`src/rtl/mem_port_arbiter_pkg.sv`:
```
// Shared encodings for the I/D-cache memory port arbiter.
// MEM_ARB_ROUND_ROBIN_EN selects round-robin tie-breaking instead of fixed D-over-I priority.
package mem_port_arbiter_pkg;

  typedef enum logic [1:0] {
    ARB_IDLE   = 2'd0,
    ARB_BUSY_I = 2'd1,
    ARB_BUSY_D = 2'd2,
    ARB_RESP   = 2'd3
  } arb_state_e;

  typedef enum logic {
    ARB_GRANT_I = 1'b0,
    ARB_GRANT_D = 1'b1
  } arb_grant_e;

  localparam int ARB_STATE_W = 2;

endpackage

```
`src/rtl/mem_port_arbiter_arb_grant_select.sv`:
```
// Combinational requester pick for the memory port arbiter.
// Fixed D-over-I priority, or round-robin on ties when MEM_ARB_ROUND_ROBIN_EN is defined.
module arb_grant_select
  import mem_port_arbiter_pkg::*;
(
  input  logic       ic_req,
  input  logic       dc_req,
`ifdef MEM_ARB_ROUND_ROBIN_EN
  input  arb_grant_e last_grant,
`endif
  output logic       grant_valid,
  output arb_grant_e grant
);

  always_comb begin
    grant_valid = ic_req | dc_req;
    grant       = ARB_GRANT_D;
    if (ic_req && dc_req) begin
`ifdef MEM_ARB_ROUND_ROBIN_EN
      grant = (last_grant == ARB_GRANT_D) ? ARB_GRANT_I : ARB_GRANT_D;
`else
      // The MEM-stage miss is older in program order than the IF-stage miss.
      grant = ARB_GRANT_D;
`endif
    end else if (ic_req) begin
      grant = ARB_GRANT_I;
    end
  end

endmodule

```
`src/rtl/mem_port_arbiter.sv`:
```
// Shares the main-memory block port between the I-cache and D-cache controllers.
// Define MEM_ARB_ROUND_ROBIN_EN for round-robin tie-breaking (default: D-cache wins ties).
module mem_port_arbiter
  import mem_port_arbiter_pkg::*;
#(
  parameter int ADDR_W  = 32,
  parameter int BLOCK_W = 256
) (
  input  logic               clock,
  input  logic               reset,
  input  logic               ic_req,
  input  logic               ic_write,
  input  logic [ADDR_W-1:0]  ic_addr,
  input  logic [BLOCK_W-1:0] ic_wdata,
  output logic [BLOCK_W-1:0] ic_rdata,
  output logic               ic_ack,
  input  logic               dc_req,
  input  logic               dc_write,
  input  logic [ADDR_W-1:0]  dc_addr,
  input  logic [BLOCK_W-1:0] dc_wdata,
  output logic [BLOCK_W-1:0] dc_rdata,
  output logic               dc_ack,
  output logic               mem_enable_o,
  output logic               mem_write_o,
  output logic [ADDR_W-1:0]  mem_addr_o,
  output logic [BLOCK_W-1:0] mem_data_o,
  input  logic [BLOCK_W-1:0] mem_data_i,
  input  logic               mem_ack_i,
  output logic [ARB_STATE_W-1:0] state_dbg
);

  // Handshakes: a cache raises x_req with x_write/x_addr/x_wdata stable and keeps it high
  // until x_ack, a one-cycle pulse (x_rdata valid with it). Toward memory, mem_enable_o and
  // the command fields stay constant until the one-cycle mem_ack_i completes the transfer.

  arb_state_e state;
  logic       grant_valid;
  arb_grant_e grant_sel;

`ifdef MEM_ARB_ROUND_ROBIN_EN
  arb_grant_e last_grant;
`endif

  arb_grant_select u_grant_select (
    .ic_req      (ic_req),
    .dc_req      (dc_req),
`ifdef MEM_ARB_ROUND_ROBIN_EN
    .last_grant  (last_grant),
`endif
    .grant_valid (grant_valid),
    .grant       (grant_sel)
  );

  assign state_dbg = state;

  always_ff @(posedge clock or negedge reset) begin
    if (!reset) begin
      state        <= ARB_IDLE;
      mem_enable_o <= 1'b0;
      mem_write_o  <= 1'b0;
      mem_addr_o   <= '0;
      mem_data_o   <= '0;
      ic_rdata     <= '0;
      dc_rdata     <= '0;
      ic_ack       <= 1'b0;
      dc_ack       <= 1'b0;
`ifdef MEM_ARB_ROUND_ROBIN_EN
      last_grant   <= ARB_GRANT_I;
`endif
    end else begin
      case (state)
        ARB_IDLE: begin
          if (grant_valid) begin
            mem_enable_o <= 1'b1;
`ifdef MEM_ARB_ROUND_ROBIN_EN
            last_grant   <= grant_sel;
`endif
            if (grant_sel == ARB_GRANT_D) begin
              mem_write_o <= dc_write;
              mem_addr_o  <= dc_addr;
              mem_data_o  <= dc_wdata;
              state       <= ARB_BUSY_D;
            end else begin
              mem_write_o <= ic_write;
              mem_addr_o  <= ic_addr;
              mem_data_o  <= ic_wdata;
              state       <= ARB_BUSY_I;
            end
          end
        end

        ARB_BUSY_I, ARB_BUSY_D: begin
          // The latched command is the transaction; req may already be low here.
          if (mem_ack_i) begin
            mem_enable_o <= 1'b0;
            mem_write_o  <= 1'b0;
            state        <= ARB_RESP;
            if (state == ARB_BUSY_D) begin
              dc_ack <= 1'b1;
              if (!mem_write_o) dc_rdata <= mem_data_i;
            end else begin
              ic_ack <= 1'b1;
              if (!mem_write_o) ic_rdata <= mem_data_i;
            end
          end
        end

        ARB_RESP: begin
          // No grant here: the acked requester gets this cycle to drop its req.
          ic_ack <= 1'b0;
          dc_ack <= 1'b0;
          state  <= ARB_IDLE;
        end

        default: state <= ARB_IDLE;
      endcase
    end
  end

endmodule

```
`config.mk`:
```
export PLATFORM = ihp-sg13g2
export DESIGN_NAME = mem_port_arbiter
export DESIGN_NICKNAME = d
export VERILOG_FILES = /design/src/rtl/mem_port_arbiter_pkg.sv /design/src/rtl/mem_port_arbiter_arb_grant_select.sv /design/src/rtl/mem_port_arbiter.sv
export SDC_FILE = /design/constraint.sdc
export NUM_CORES = 1
export LEC_CHECK = 0
export BUFFER_PORTS_ARGS = -buffer_cell sg13g2_buf_2
export CAP_MARGIN = 10
export CORE_AREA = 20 20 540 543
export DETAILED_ROUTE_END_ITERATION = 12
export DIE_AREA = 0 0 560 563
export GPL_ROUTABILITY_DRIVEN = 0
export PLACE_DENSITY = 0.48
export SYNTH_ARGS = -nofsm -noshare
export SYNTH_HDL_FRONTEND = slang
export SYNTH_SLANG_ARGS = --single-unit
```
`constraint.sdc`:
```
create_clock -name clock -period 3 [get_ports clock]
set_input_delay 0 -clock clock [delete_from_list [all_inputs] [get_ports clock]]
set_output_delay 0 -clock clock [all_outputs]
set_load 0.02 [all_outputs]
```
# Word-level counts from Yosys, hierarchy flattened
# Cells that the tools add are included.
[totals]
wordCells = 51
input_bits = 839
out_inout_bits = 806
register_bits = 806
[classes]
reduce_logical = 12
muxes = 20
bitwise = 3
eq_ne = 7
[op_table]
columns = ["cell", "n"]
rows = [
  ["$mux 256", 1],
  ["$mux 32", 1],
  ["$mux 1", 10],
  ["$reduce_and 3->1", 3],
  ["$ne 2x2->1 const B", 4],
  ["$pmux 1 s2", 4],
  ["$reduce_and 4->1", 2],
  ["$mux 2", 3],
  ["$pmux 2 s3", 1],
  ["$eq 2x2->1 const B", 2],
  ["$reduce_and 2->1", 2],
  ["$reduce_bool 2->1", 2],
  ["$eq 2x1->1 const B", 1],
  ["$logic_not 2->1", 1],
  ["$not 1->1", 2],
  ["$reduce_or 2->1", 1],
  ["$logic_and 1x1->1", 1],
  ["$or 1x1->1", 1],
]

# Logic depth before layout (Yosys ltp)
# Gate-level depths: netlist of run 1.
[depth]
ltp_word = 5
mapped_depth = 8

# Hierarchy
# Synthesis of run 1 repeated with hierarchy kept, for this count alone.
[hier_totals]
hier_cells = 2052
hier_area_um2 = 63148.3
[modules_own_cells]
columns = ["module", "area_each_um2", "instances", "cells_each"]
rows = [
  ["mem_port_arbiter", 63130.1, 1, 2050],
  ["arb_grant_select", 18.1, 1, 2],
]

# Least setup slack after synthesis of run 1
# No wires, ideal clock.
[synth_path]
path_kind = "reg-to-reg"
start = "reg state[0], in the netlist state_dbg[0]"
end = "reg ic_rdata[100]"
setup_slack_ns = 1.918
path_buffers = 4
t_required_ns = 2.878
path_stages_with_launch = 8
arrival_ns = 0.960
path_cell_list = "dfrbpq_1 > buf_16 > nand2_2 > nor3_2 > buf_8 > buf_16 > buf_8 > mux2_1"
[synth_via]
elab_chain_len = 3
elab_cells_between_ends = 5
[synth_rtl]
columns = ["item", "line_no", "rtl"]
rows = [
  ["from (decl)", "mem_port_arbiter.sv:36", "arb_state_e state;"],
  ["from (signal assigned)", "mem_port_arbiter.sv:58", "state <= ARB_IDLE;"],
  ["from (signal assigned)", "mem_port_arbiter.sv:82", "state <= ARB_BUSY_D;"],
  ["from (signal assigned)", "mem_port_arbiter.sv:87", "state <= ARB_BUSY_I;"],
  ["$eq 2x2->1 or $eq 2x1->1 (tied branches)", "mem_port_arbiter.sv:71, mem_port_arbiter.sv:98", ""],
  ["$reduce_or 2->1 or $not 1->1 (tied branches)", "n/a", ""],
  ["$reduce_and 4->1 (no line) *", "n/a", ""],
  ["to (signal assigned)", "mem_port_arbiter.sv:103", "if (!mem_write_o) ic_rdata <= mem_data_i;"],
  ["to (decl)", "mem_port_arbiter.sv:15", "output logic [BLOCK_W-1:0] ic_rdata,"],
]
# Every way passes the cells marked *; elsewhere a longest branch is shown, timed or not.
# A chain may end at the register's enable or synchronous reset.

# Worst setup path in the final report of run 1
[layout_path]
start = "in ic_req"
end = "reg mem_data_o[200]"
[layout_via]
elab_chain_len = 3
elab_cells_between_ends = 6
[layout_rtl]
columns = ["item", "line_no", "rtl"]
rows = [
  ["from (decl)", "mem_port_arbiter.sv:11", "input logic ic_req,"],
  ["$mux 1 or $logic_and 1x1->1 (tied branches)", "mem_port_arbiter_arb_grant_select.sv:25, mem_port_arbiter_arb_grant_select.sv:18", ""],
  ["$mux 1", "mem_port_arbiter_arb_grant_select.sv:18", "if (ic_req && dc_req) begin"],
  ["$mux 256", "mem_port_arbiter.sv:78", "if (grant_sel == ARB_GRANT_D) begin"],
  ["to (signal assigned)", "mem_port_arbiter.sv:81", "mem_data_o <= dc_wdata;"],
  ["to (signal assigned)", "mem_port_arbiter.sv:86", "mem_data_o <= ic_wdata;"],
  ["to (decl)", "mem_port_arbiter.sv:26", "output logic [BLOCK_W-1:0] mem_data_o,"],
]
# Several ways; a longest one is shown, not always the timed one.

==> results.md, run 1 <==
- Skew final: 0.0101 ns
- CP endpoint: mem_data_o[200]
- Final count of hold timing violations: 0
- Initial antenna violation count: 40
- Die height: 563 µm
- Fmax: 0.452 GHz
- Worst EP required: 3.24 ns
- Cell variety after synth: 24
- Synth warnings: 1
- Die width: 560 µm
- Hold Crit Class: primary input to register
- CTS Buf Count: 118
- Static leakage: 11,600 nW
- Post-CTS Repair Setup Buffers: 0
- Critical R2R Launch: mem_write_o
- Crit path time final: 2.21 ns
- All-Layer GR Usage: 0.104
- Resized Gates After CTS: 0
- IO Count: 1,645
- First-pass GRT wire length: 347,000 µm
- Average cell area after synthesis: 24.6 µm²
- Sink Count: 806
- Top cells by area, synth: dfrbpq_1 (60%), mux2_1 (14%), buf_16 (6.4%)
- TAP cells: 0
- Final Max Slew Viols: 0
- Status: complete, but fails checks
- Peak VDD IR: 0.00910 V
- FP Rows: 137
- Area of the multi-input gates: 20,500 µm²
- Largest net degree at the start of global routing: 17
- Detailed Place HPWL: 227,000 µm
- Reg area: 39,500 µm²
- Layout cell share with drive strength beyond 1: 0.379
- Via Count: 31,897
- Critical path fanouts, max: 8
- Core area: 269,000 µm²
- Relative slew slack: 0.700
- Root Buffer: buf_16
- WP data arrival: 2.45 ns
- Clock Pin Slew Worst Setup and Hold Paths: 0.03 ns
- Synthesized cell area: 66,100 µm²
- H-tree levels: 4
- Slowest-stage cell, CP: dlygate4sd3_1
- Sequential area share after synthesis: 0.598
- Area Overhead vs Synth: 47.9%
- Post-synth top cells: dfrbpq_1 (806), mux2_1 (513), a21oi_1 (290), o21ai_1 (290), and2_1 (288)
- Setup-failing EPs final: 0
- CP Capture Type: register
- Reg2reg path depth: 6
- Setup_tns: 0 ns
- Top-count cell post-synth: dfrbpq_1
- Final antenna-violating net count: 0
- Failing checks: fanout limit
- WL/cell: 47.9 µm
- CP Class: primary input to register
- Max-fanout violation count: 1
- Tcrit/Tclk final: 0.738
- Port buffer count: 1,644
- RR Endpoint: dc_rdata[184]
- DRC: 0
- Startpoint Class: primary input
- Hold Path Depth: 4
- Critical Path Most Common Cell: buf_1
- Die Footprint: 315,000 µm²
- Cell taking the most area after synthesis: dfrbpq_1
- Synth Flop Type: dfrbpq_1
- Total wire length: 266,000 µm
- Pwr per Cell Area: 508 nW/µm²
- Synthesized net count: 3,526
- Worst-Margin Slew: 0.751 ns
- CTS Hold Bufs: 836
- Synthesized flop and latch total: 806
- Max cap viols: 0
- CTS tree: done
- Slowest stage delay, CP: 0.42 ns
- RSZ-0062 raised after global routing: no
- Crit path from: ic_req
- R2r setup slk: 1.11 ns
- Initial Utilization: 0.245
- TritonRoute pass-1 iters: 5
- Post-synth top area share: 0.598
- Grt total ovfl: 0
- Synth Instances: 2,687
- Vias per cell: 5.75
- Critical-path cell list: dlygate4sd3_1, buf_2, nor2b_2, buf_2, buf_1, buf_1, buf_1, and2_1, a21oi_1, dlygate4sd3_1, o21ai_1
- Clock Latency Late Sink: 0.37 ns
- Vias in the first global route: 34,513
- Fill count: 16,715
- Nets: 6,365
- DR iter-0 viols: 1,802
- Fin util: 0.363
- Clock Path Buffers: 3
==> cell usage in the layout, fill, tap and decap left out, types with 2 or more instances in the layout <==
cell type | Yosys | routed
buf_8 | 56 | 3
nor2_2 | 2 | 2
a22oi_1 | 3 | 3
and2_1 | 288 | 288
mux2_1 | 513 | 513
buf_2 | 13 | 1675
inv_1 | 2 | 2
dfrbpq_1 | 806 | 806
nor2_1 | 2 | 2
nand2b_1 | 2 | 2
nand2_2 | 283 | 283
a21oi_1 | 290 | 290
buf_16 | 93 | 130
o21ai_1 | 290 | 290
buf_1 | 0 | 393
antennanp | 0 | 7
nand2_1 | 8 | 8
dlygate4sd3_1 | 0 | 836
==> cells by family (layout without fill, tap and decap cells) <==
logic type / after synthesis / in the layout / share of synthesized area
other: 0 / 7 / 0
DFF: 806 / 806 / 0.598
muxes: 513 / 513 / 0.141
AOI/OAI and AO/OA: 584 / 584 / 0.0803
and+or+nand+nor: 591 / 591 / 0.0890
buffers and inverters: 192 / 3041 / 0.0919
xor gates and xnor gates: 1 / 1 / 0.000220
==> worst min-delay path by stage <==
| stage | start | endpoint | slack (ns) |
|---|---|---|---|
| final | ic_wdata[145] | mem_data_o[145] | 0.03 |
| after global routing | ic_wdata[145] | mem_data_o[145] | 0.02 |
| after CTS | ic_wdata[145] | mem_data_o[145] | 0.003 |
| after detailed placement | mem_data_i[42] | ic_rdata[42] | 0.20 |
| after global placement | mem_data_i[2] | ic_rdata[2] | 0.20 |
| after floorplan | reset | dc_ack | 0.1 |
==> critical path: cells and delay by family <==
| kind | cells | cell delay [ns] |
|---|---|---|
| buffers and inverters | 7 | 1.75 |
| AND/OR/NAND/NOR | 2 | 0.53 |
| AO/OA/AOI/OAI | 2 | 0.15 |
==> registers in the layout, summed over array words and instances, names as in the netlist <==
| signal | flops |
|---|---|
| ic_ack | 1 |
| mem_addr_o | 32 |
| dc_ack | 1 |
| dc_rdata | 256 |
| mem_write_o | 1 |
| ic_rdata | 256 |
| mem_enable_o | 1 |
| mem_data_o | 256 |
| state_dbg | 2 |
==> cell type report <==
| cell class | count | share of cell area |
|---|---|---|
| sequential | 806 | 0.404 |
| timing repair buffer | 2909 | 0.326 |
| multi-input combinational | 1689 | 0.210 |
| clock buffer | 129 | 0.0599 |
| antenna | 7 | 0.000390 |
| inverter | 2 | 0.000111 |
| clock inverter | 1 | 0.0000743 |
==> power breakdown <==
part	switching (mW)	internal [mW]
combinational	9.03	6.99
clock	3.39	6.24
sequential	2.15	21.8
total	14.6	35.1
==> layer usage <==
metal,vias up,wire length (µm),global-route usage
Metal3,742,133000,0.190
Metal1,15598,-,-
Metal4,88,7000,0.00335
Metal5,-,1330,0.00126
Metal2,15469,124000,0.225
==> stage by stage <==
step	instances	area [µm²]	total power [mW]	setup slack [ns]	hold WS [ns]
floorplan	2687	66100	33.1	1.92	0.0970
global placement	4570	78200	39.4	1.04	0.198
detailed placement	4570	78200	39.4	0.994	0.201
CTS	5536	97700	49.9	0.823	0.00286
global route	5539	97700	51.5	0.670	0.0165
finish	5543	97700	49.6	0.785	0.0294
Note: power is estimated with default switching activity, not from simulation.
==> inputs of run 2 (changes only) <==
- clock period: 3 -> 2.04 ns (I/O delays scaled with it)
==> run 2 against run 1 <==
  * The run still ends with fanout limit unresolved
  * First-iteration DRC count barely moved
  * Clock-buffer cell count did not move
  * Die area did not move
  * Non-clock buffer count rose by 63
  * Via count rose by 1.1%
  * Utilization rose by 0.29 points
  * Register-to-register slack got worse by 0.75 ns
  * Hold slack got worse by 0.018 ns
  * Worst setup slack got worse by 0.62 ns
  * Combinational power rose by 49%
  * Sequential power rose by 48%
  * Clock power rose by 46%
  * Largest power group unchanged
  * Highest routed layer unchanged
==> results.md, run 2 (synthesis results as in run 1) <==
- Status: complete, but fails checks
- Failing checks: fanout limit
- First-pass GRT wire length: 352,000 µm
- WP data arrival: 2.13 ns
- WL/cell: 47.9 µm
- CTS tree: done
- Sink Count: 806
- Final antenna-violating net count: 0
- Total wire length: 269,000 µm
- Clock Path Buffers: 3
- H-tree levels: 4
- Pwr per Cell Area: 744 nW/µm²
- Startpoint Class: primary input
- FP Rows: 137
- Critical path fanouts, max: 8
- Critical R2R Launch: state_dbg[0]
- CP Capture Type: register
- Die width: 560 µm
- Final count of hold timing violations: 0
- Worst EP required: 2.29 ns
- Clock Pin Slew Worst Setup and Hold Paths: 0.03 ns
- Skew final: 0.0198 ns
- Commonest non-fill, non-tap cell in the layout: buf_2
- Grt total ovfl: 0
- Initial Utilization: 0.245
- Setup-failing EPs final: 0
- Peak VDD IR: 0.0101 V
- RSZ-0062 raised after global routing: no
- CTS Buf Count: 118
- TritonRoute pass-1 iters: 5
- Top Registers: dc_rdata (256), ic_rdata (256), mem_data_o (256)
- TAP cells: 0
- Fin Hold WS: 0.0112 ns
- Relative slew slack: 0.873
- Die height: 563 µm
- Die Footprint: 315,000 µm²
- Static leakage: 11,600 nW
- Setup_tns: 0 ns
- Clock Latency Late Sink: 0.39 ns
- Crit path time final: 1.87 ns
- Max-fanout violation count: 1
- RR Endpoint: mem_data_o[106]
- CP Class: primary input to register
- Core area: 269,000 µm²
- Worst Hold End: mem_data_o[145]
- Port buffer count: 1,644
- Vias in the first global route: 35,087
- Vias per cell: 5.76
- Final worst slack: 0.167 ns
- Worst-Margin Slew: 0.318 ns
- DRC: 0
- Area Overhead vs Synth: 49.1%
- R2r setup slk: 0.36 ns
- Detailed Place HPWL: 229,000 µm
- Via Count: 32,254
- Initial antenna violation count: 46
- Largest net degree at the start of global routing: 17
- Layout cell share with drive strength beyond 1: 0.380
- Hold Path Depth: 3
- Nets: 6,428
- Min-delay src: dc_wdata[145]
- IO Count: 1,645
- Hold Crit Class: primary input to register
- Root Buffer: buf_16
- Max cap viols: 0
- Resized Gates After CTS: 0
- DR iter-0 viols: 1,801
- Most frequent cells in the layout: buf_2 (1,691), dlygate4sd3_1 (848), dfrbpq_1 (806), mux2_1 (513), buf_1 (412)
- All-Layer GR Usage: 0.106
- Reg2reg path depth: 8
- Worst slack, placed: 0.457 ns
- Tcrit/Tclk final: 0.918
- Final Max Slew Viols: 0
- Fmax: 0.534 GHz
==> run 2: cell count changes in the layout (fill, tap and decap cells not counted) <==
cell / change
buf_2: +16
buf_4: +5
antennanp: -4
buf_1: +19
dlygate4sd3_1: +12
buf_8: +11
==> run 2: how the worst max path moves through the flow <==
stage / startpoint / to / slack (ns)
3_3_place_gp: ic_req / mem_data_o[136] / 0.45
3_5_place_dp: ic_req / mem_data_o[130] / 0.46
4_1_cts: ic_req / mem_data_o[106] / 0.11
5_1_grt: dc_req / mem_data_o[106] / 0.11
6_report: dc_req / mem_data_o[106] / 0.17
2_1_floorplan: state_dbg[0] / ic_rdata[100] / 0.96
==> run 2: through the flow <==
| stage | cells | cell area, µm² | util | total power, mW |
|---|---|---|---|---|
| CTS | 5587 | 98300 | 0.365 | 73.6 |
| finish | 5602 | 98500 | 0.366 | 73.3 |
| detailed placement | 4619 | 78800 | 0.293 | 58.2 |
| floorplan | 2687 | 66100 | - | 48.7 |
| global placement | 4618 | 78800 | 0.293 | 58.2 |
| global route | 5600 | 98500 | 0.366 | 76.1 |
==> run 2: final cells by class <==
class | instances | area [µm²]
clock inverters | 1 | 7.26
inverters | 2 | 10.9
diodes | 3 | 16.3
flip-flops and latches | 806 | 39500
repair buffers | 2972 | 32600
clock buffers | 129 | 5850
fillers | 16739 | 171000
multi-input cells | 1689 | 20500
==> run 2: metal layers <==
layer | wire length, µm | track usage | vias to the layer above
Metal4 | 6510 | 0.00334 | 94
Metal2 | 125000 | 0.226 | 15667
Metal1 | - | - | 15744
Metal5 | 1280 | 0.00109 | -
Metal3 | 135000 | 0.194 | 749
==> run 2: repair_timing <==
item | CTS | global route
hold buffers | 838 | 10
setup endpoints to repair | 0 | 13
hold endpoints to repair | 806 | 15
setup buffers | 0 | 2
==> run 2: power by group <==
group          internal, mW  total [mW]  switching [mW]
clock                  9.17        14.1            4.97
sequential             32.1        35.4            3.23
combinational          10.4        23.8            13.4
==> run 2: critical path, cell delays in order <==
cell and delay, ns:
dlygate4sd3_1 0.38, buf_2 0.12, inv_1 0.07, nand2_1 0.08, buf_8 0.13, buf_1 0.24
buf_1 0.16, a21oi_1 0.08, dlygate4sd3_1 0.39, o21ai_1 0.09, dlygate4sd3_1 0.38
==> inputs of run 3 (changes only) <==
- BUFFER_PORTS_ARGS: -buffer_cell sg13g2_buf_2 -> -buffer_cell sg13g2_buf_4
- clock period: 2.04 -> 1.95 ns (I/O delays scaled with it)
==> run 3 against run 2 <==
  * The flow still finishes with violations (fanout limit)
  * Via count fell by 1.7%
  * Sequential power up 5%
  * Critical path depth fell by 1
  * Clock-buffer cell count unchanged
  * Wire length up 3.5%
  * Sequential share of layout area decreased by 3.3 points
  * Critical endpoint is now mem_data_o[0]
  * Largest power group unchanged
  * Highest routed layer unchanged
==> results.md, run 3 (synthesis results as in run 1) <==
- Status: complete, but fails checks
- Failing checks: fanout limit
- Design Power: 81.0 mW
- Final count of hold timing violations: 0
- IO Count: 1,645
- Die height: 563 µm
- Layout cell share with drive strength beyond 1: 0.384
- Clock network fraction of design power: 0.184
- Design Area, Final: 107,000 µm²
- Internal power: 57.8 mW
- Startpoint Class: primary input
- DR iter-0 viols: 1,650
- Max layer used: Metal5
- Most frequent cells in the layout: buf_4 (1,659), dlygate4sd3_1 (839), dfrbpq_1 (806), mux2_1 (513), buf_1 (396)
- Sw frac: 0.287
- Fin Hold WS: 0.203 ns
- Clock Path Buffers: 3
- TritonRoute pass-1 iters: 4
- Gate power share: 0.358
- DRC: 0
- Hold Crit Class: primary input to register
- Worst EP required: 2.19 ns
- Sequential Power Share: 0.458
- Die width: 560 µm
- Core area: 269,000 µm²
- R2r setup slk: 0.36 ns
- First-pass GRT wire length: 365,000 µm
- Fmax: 0.576 GHz
- Static leakage: 11,300 nW
- Setup-failing EPs final: 0
- Max cap viols: 0
- Placed Area: 87,800 µm²
- Via Count: 31,700
- Final antenna-violating net count: 0
- Top Registers: dc_rdata (256), ic_rdata (256), mem_data_o (256)
- Reg2reg path depth: 8
- FP Rows: 137
- Largest net degree at the start of global routing: 17
- Crit path time final: 1.74 ns
- TAP cells: 0
- Metal4 wire length: 6780 µm
- Skew final: 0.0117 ns
- Grt total ovfl: 0
- CTS Buf Count: 118
- Vias per cell: 5.67
- Critical R2R Launch: state_dbg[0]
- Relative slew slack: 0.881
- Pwr per Cell Area: 754 nW/µm²
- CP endpoint: mem_data_o[0]
- All-Layer GR Usage: 0.110
- Clock Latency Late Sink: 0.38 ns
- Commonest non-fill, non-tap cell in the layout: buf_4
- Final Max Slew Viols: 0
- WL/cell: 49.7 µm
- Peak VDD IR: 0.0148 V
- Nets: 6,418
- Switching pwr: 23.2 mW
- Worst slack, placed: 0.328 ns
- Port buffer count: 1,644
- Max-fanout violation count: 1
- Sink Count: 806
- Total wire length: 278,000 µm
- Vias in the first global route: 35,295
- WP data arrival: 1.98 ns
- Initial Utilization: 0.245
- Area Overhead vs Synth: 62.6%
- Critical path fanouts, max: 8
- WL Metal2: 130,000 µm
- RR Endpoint: dc_rdata[118]
- CP Capture Type: register
- Worst-Margin Slew: 0.298 ns
- Clock Pin Slew Worst Setup and Hold Paths: 0.03 ns
- Crit path from: dc_req
- Root Buffer: buf_16
- Final worst slack: 0.214 ns
- RSZ-0062 raised after global routing: no
- Metal3 routed WL: 140,000 µm
- Setup_tns: 0 ns
- Die Footprint: 315,000 µm²
- Tcrit/Tclk final: 0.890
- CTS tree: done
- Detailed Place HPWL: 240,000 µm
- CP Class: primary input to register
- H-tree levels: 4
- Initial antenna violation count: 34
## run 3: area by class of cell
type | instances | area, µm²
Antenna cell | 2 | 10.9
Clock buffer | 129 | 5850
Clock inverter | 2 | 10.9
Fill cell | 16009 | 162000
Inverter | 2 | 10.9
Multi-Input combinational cell | 1689 | 20500
Sequential cell | 806 | 39500
Timing Repair Buffer | 2962 | 41600
## run 3: metal layers
layer | up-vias | GRT usage
Metal3 | 651 | 0.202
Metal1 | 15708 | -
Metal5 | - | 0.00208
Metal2 | 15249 | 0.236
Metal4 | 92 | 0.00392
## run 3: worst min-delay path by stage
| stage | start | end | depth (start not counted) |
|---|---|---|---|
| 2_1_floorplan | reset | dc_ack | 0 |
| 3_3_place_gp | mem_data_i[238] | dc_rdata[238] | 2 |
| 3_5_place_dp | mem_data_i[8] | ic_rdata[8] | 2 |
| 4_1_cts | mem_data_i[99] | ic_rdata[99] | 3 |
| 5_1_grt | mem_data_i[99] | ic_rdata[99] | 3 |
| 6_report | mem_data_i[99] | dc_rdata[99] | 3 |
## run 3: timing repair
action,CTS,global route
endpoints found under the hold margin,810,0
hold buffers,839,0
endpoints found under the setup margin,0,64
resized for setup,0,1
setup buffers,0,2
## run 3: power groups by stage
stage	combinational, mW	sequential, mW	clock [mW]
after global routing	30.8	37.8	15.6
after global placement	28.0	37.2	0
after CTS	29.3	37.2	15.0
final	29.0	37.1	14.9
after floorplan	10.3	40.7	0
after detailed placement	28.0	37.2	0
## run 3: worst max-delay path, stage by stage
cell and delay, ns:
dlygate4sd3_1 0.40, buf_4 0.13, inv_1 0.07, nand2_2 0.16, buf_1 0.19, buf_1 0.26, buf_1 0.18, a21oi_1 0.09
dlygate4sd3_1 0.40, o21ai_1 0.08
## run 3: per-stage QoR
| step | utilization | instances |
|---|---|---|
| finish | 0.399 | 5592 |
| global route | 0.399 | 5591 |
| CTS | 0.399 | 5588 |
| detailed placement | 0.326 | 4618 |
| global placement | 0.326 | 4618 |
| floorplan | - | 2687 |
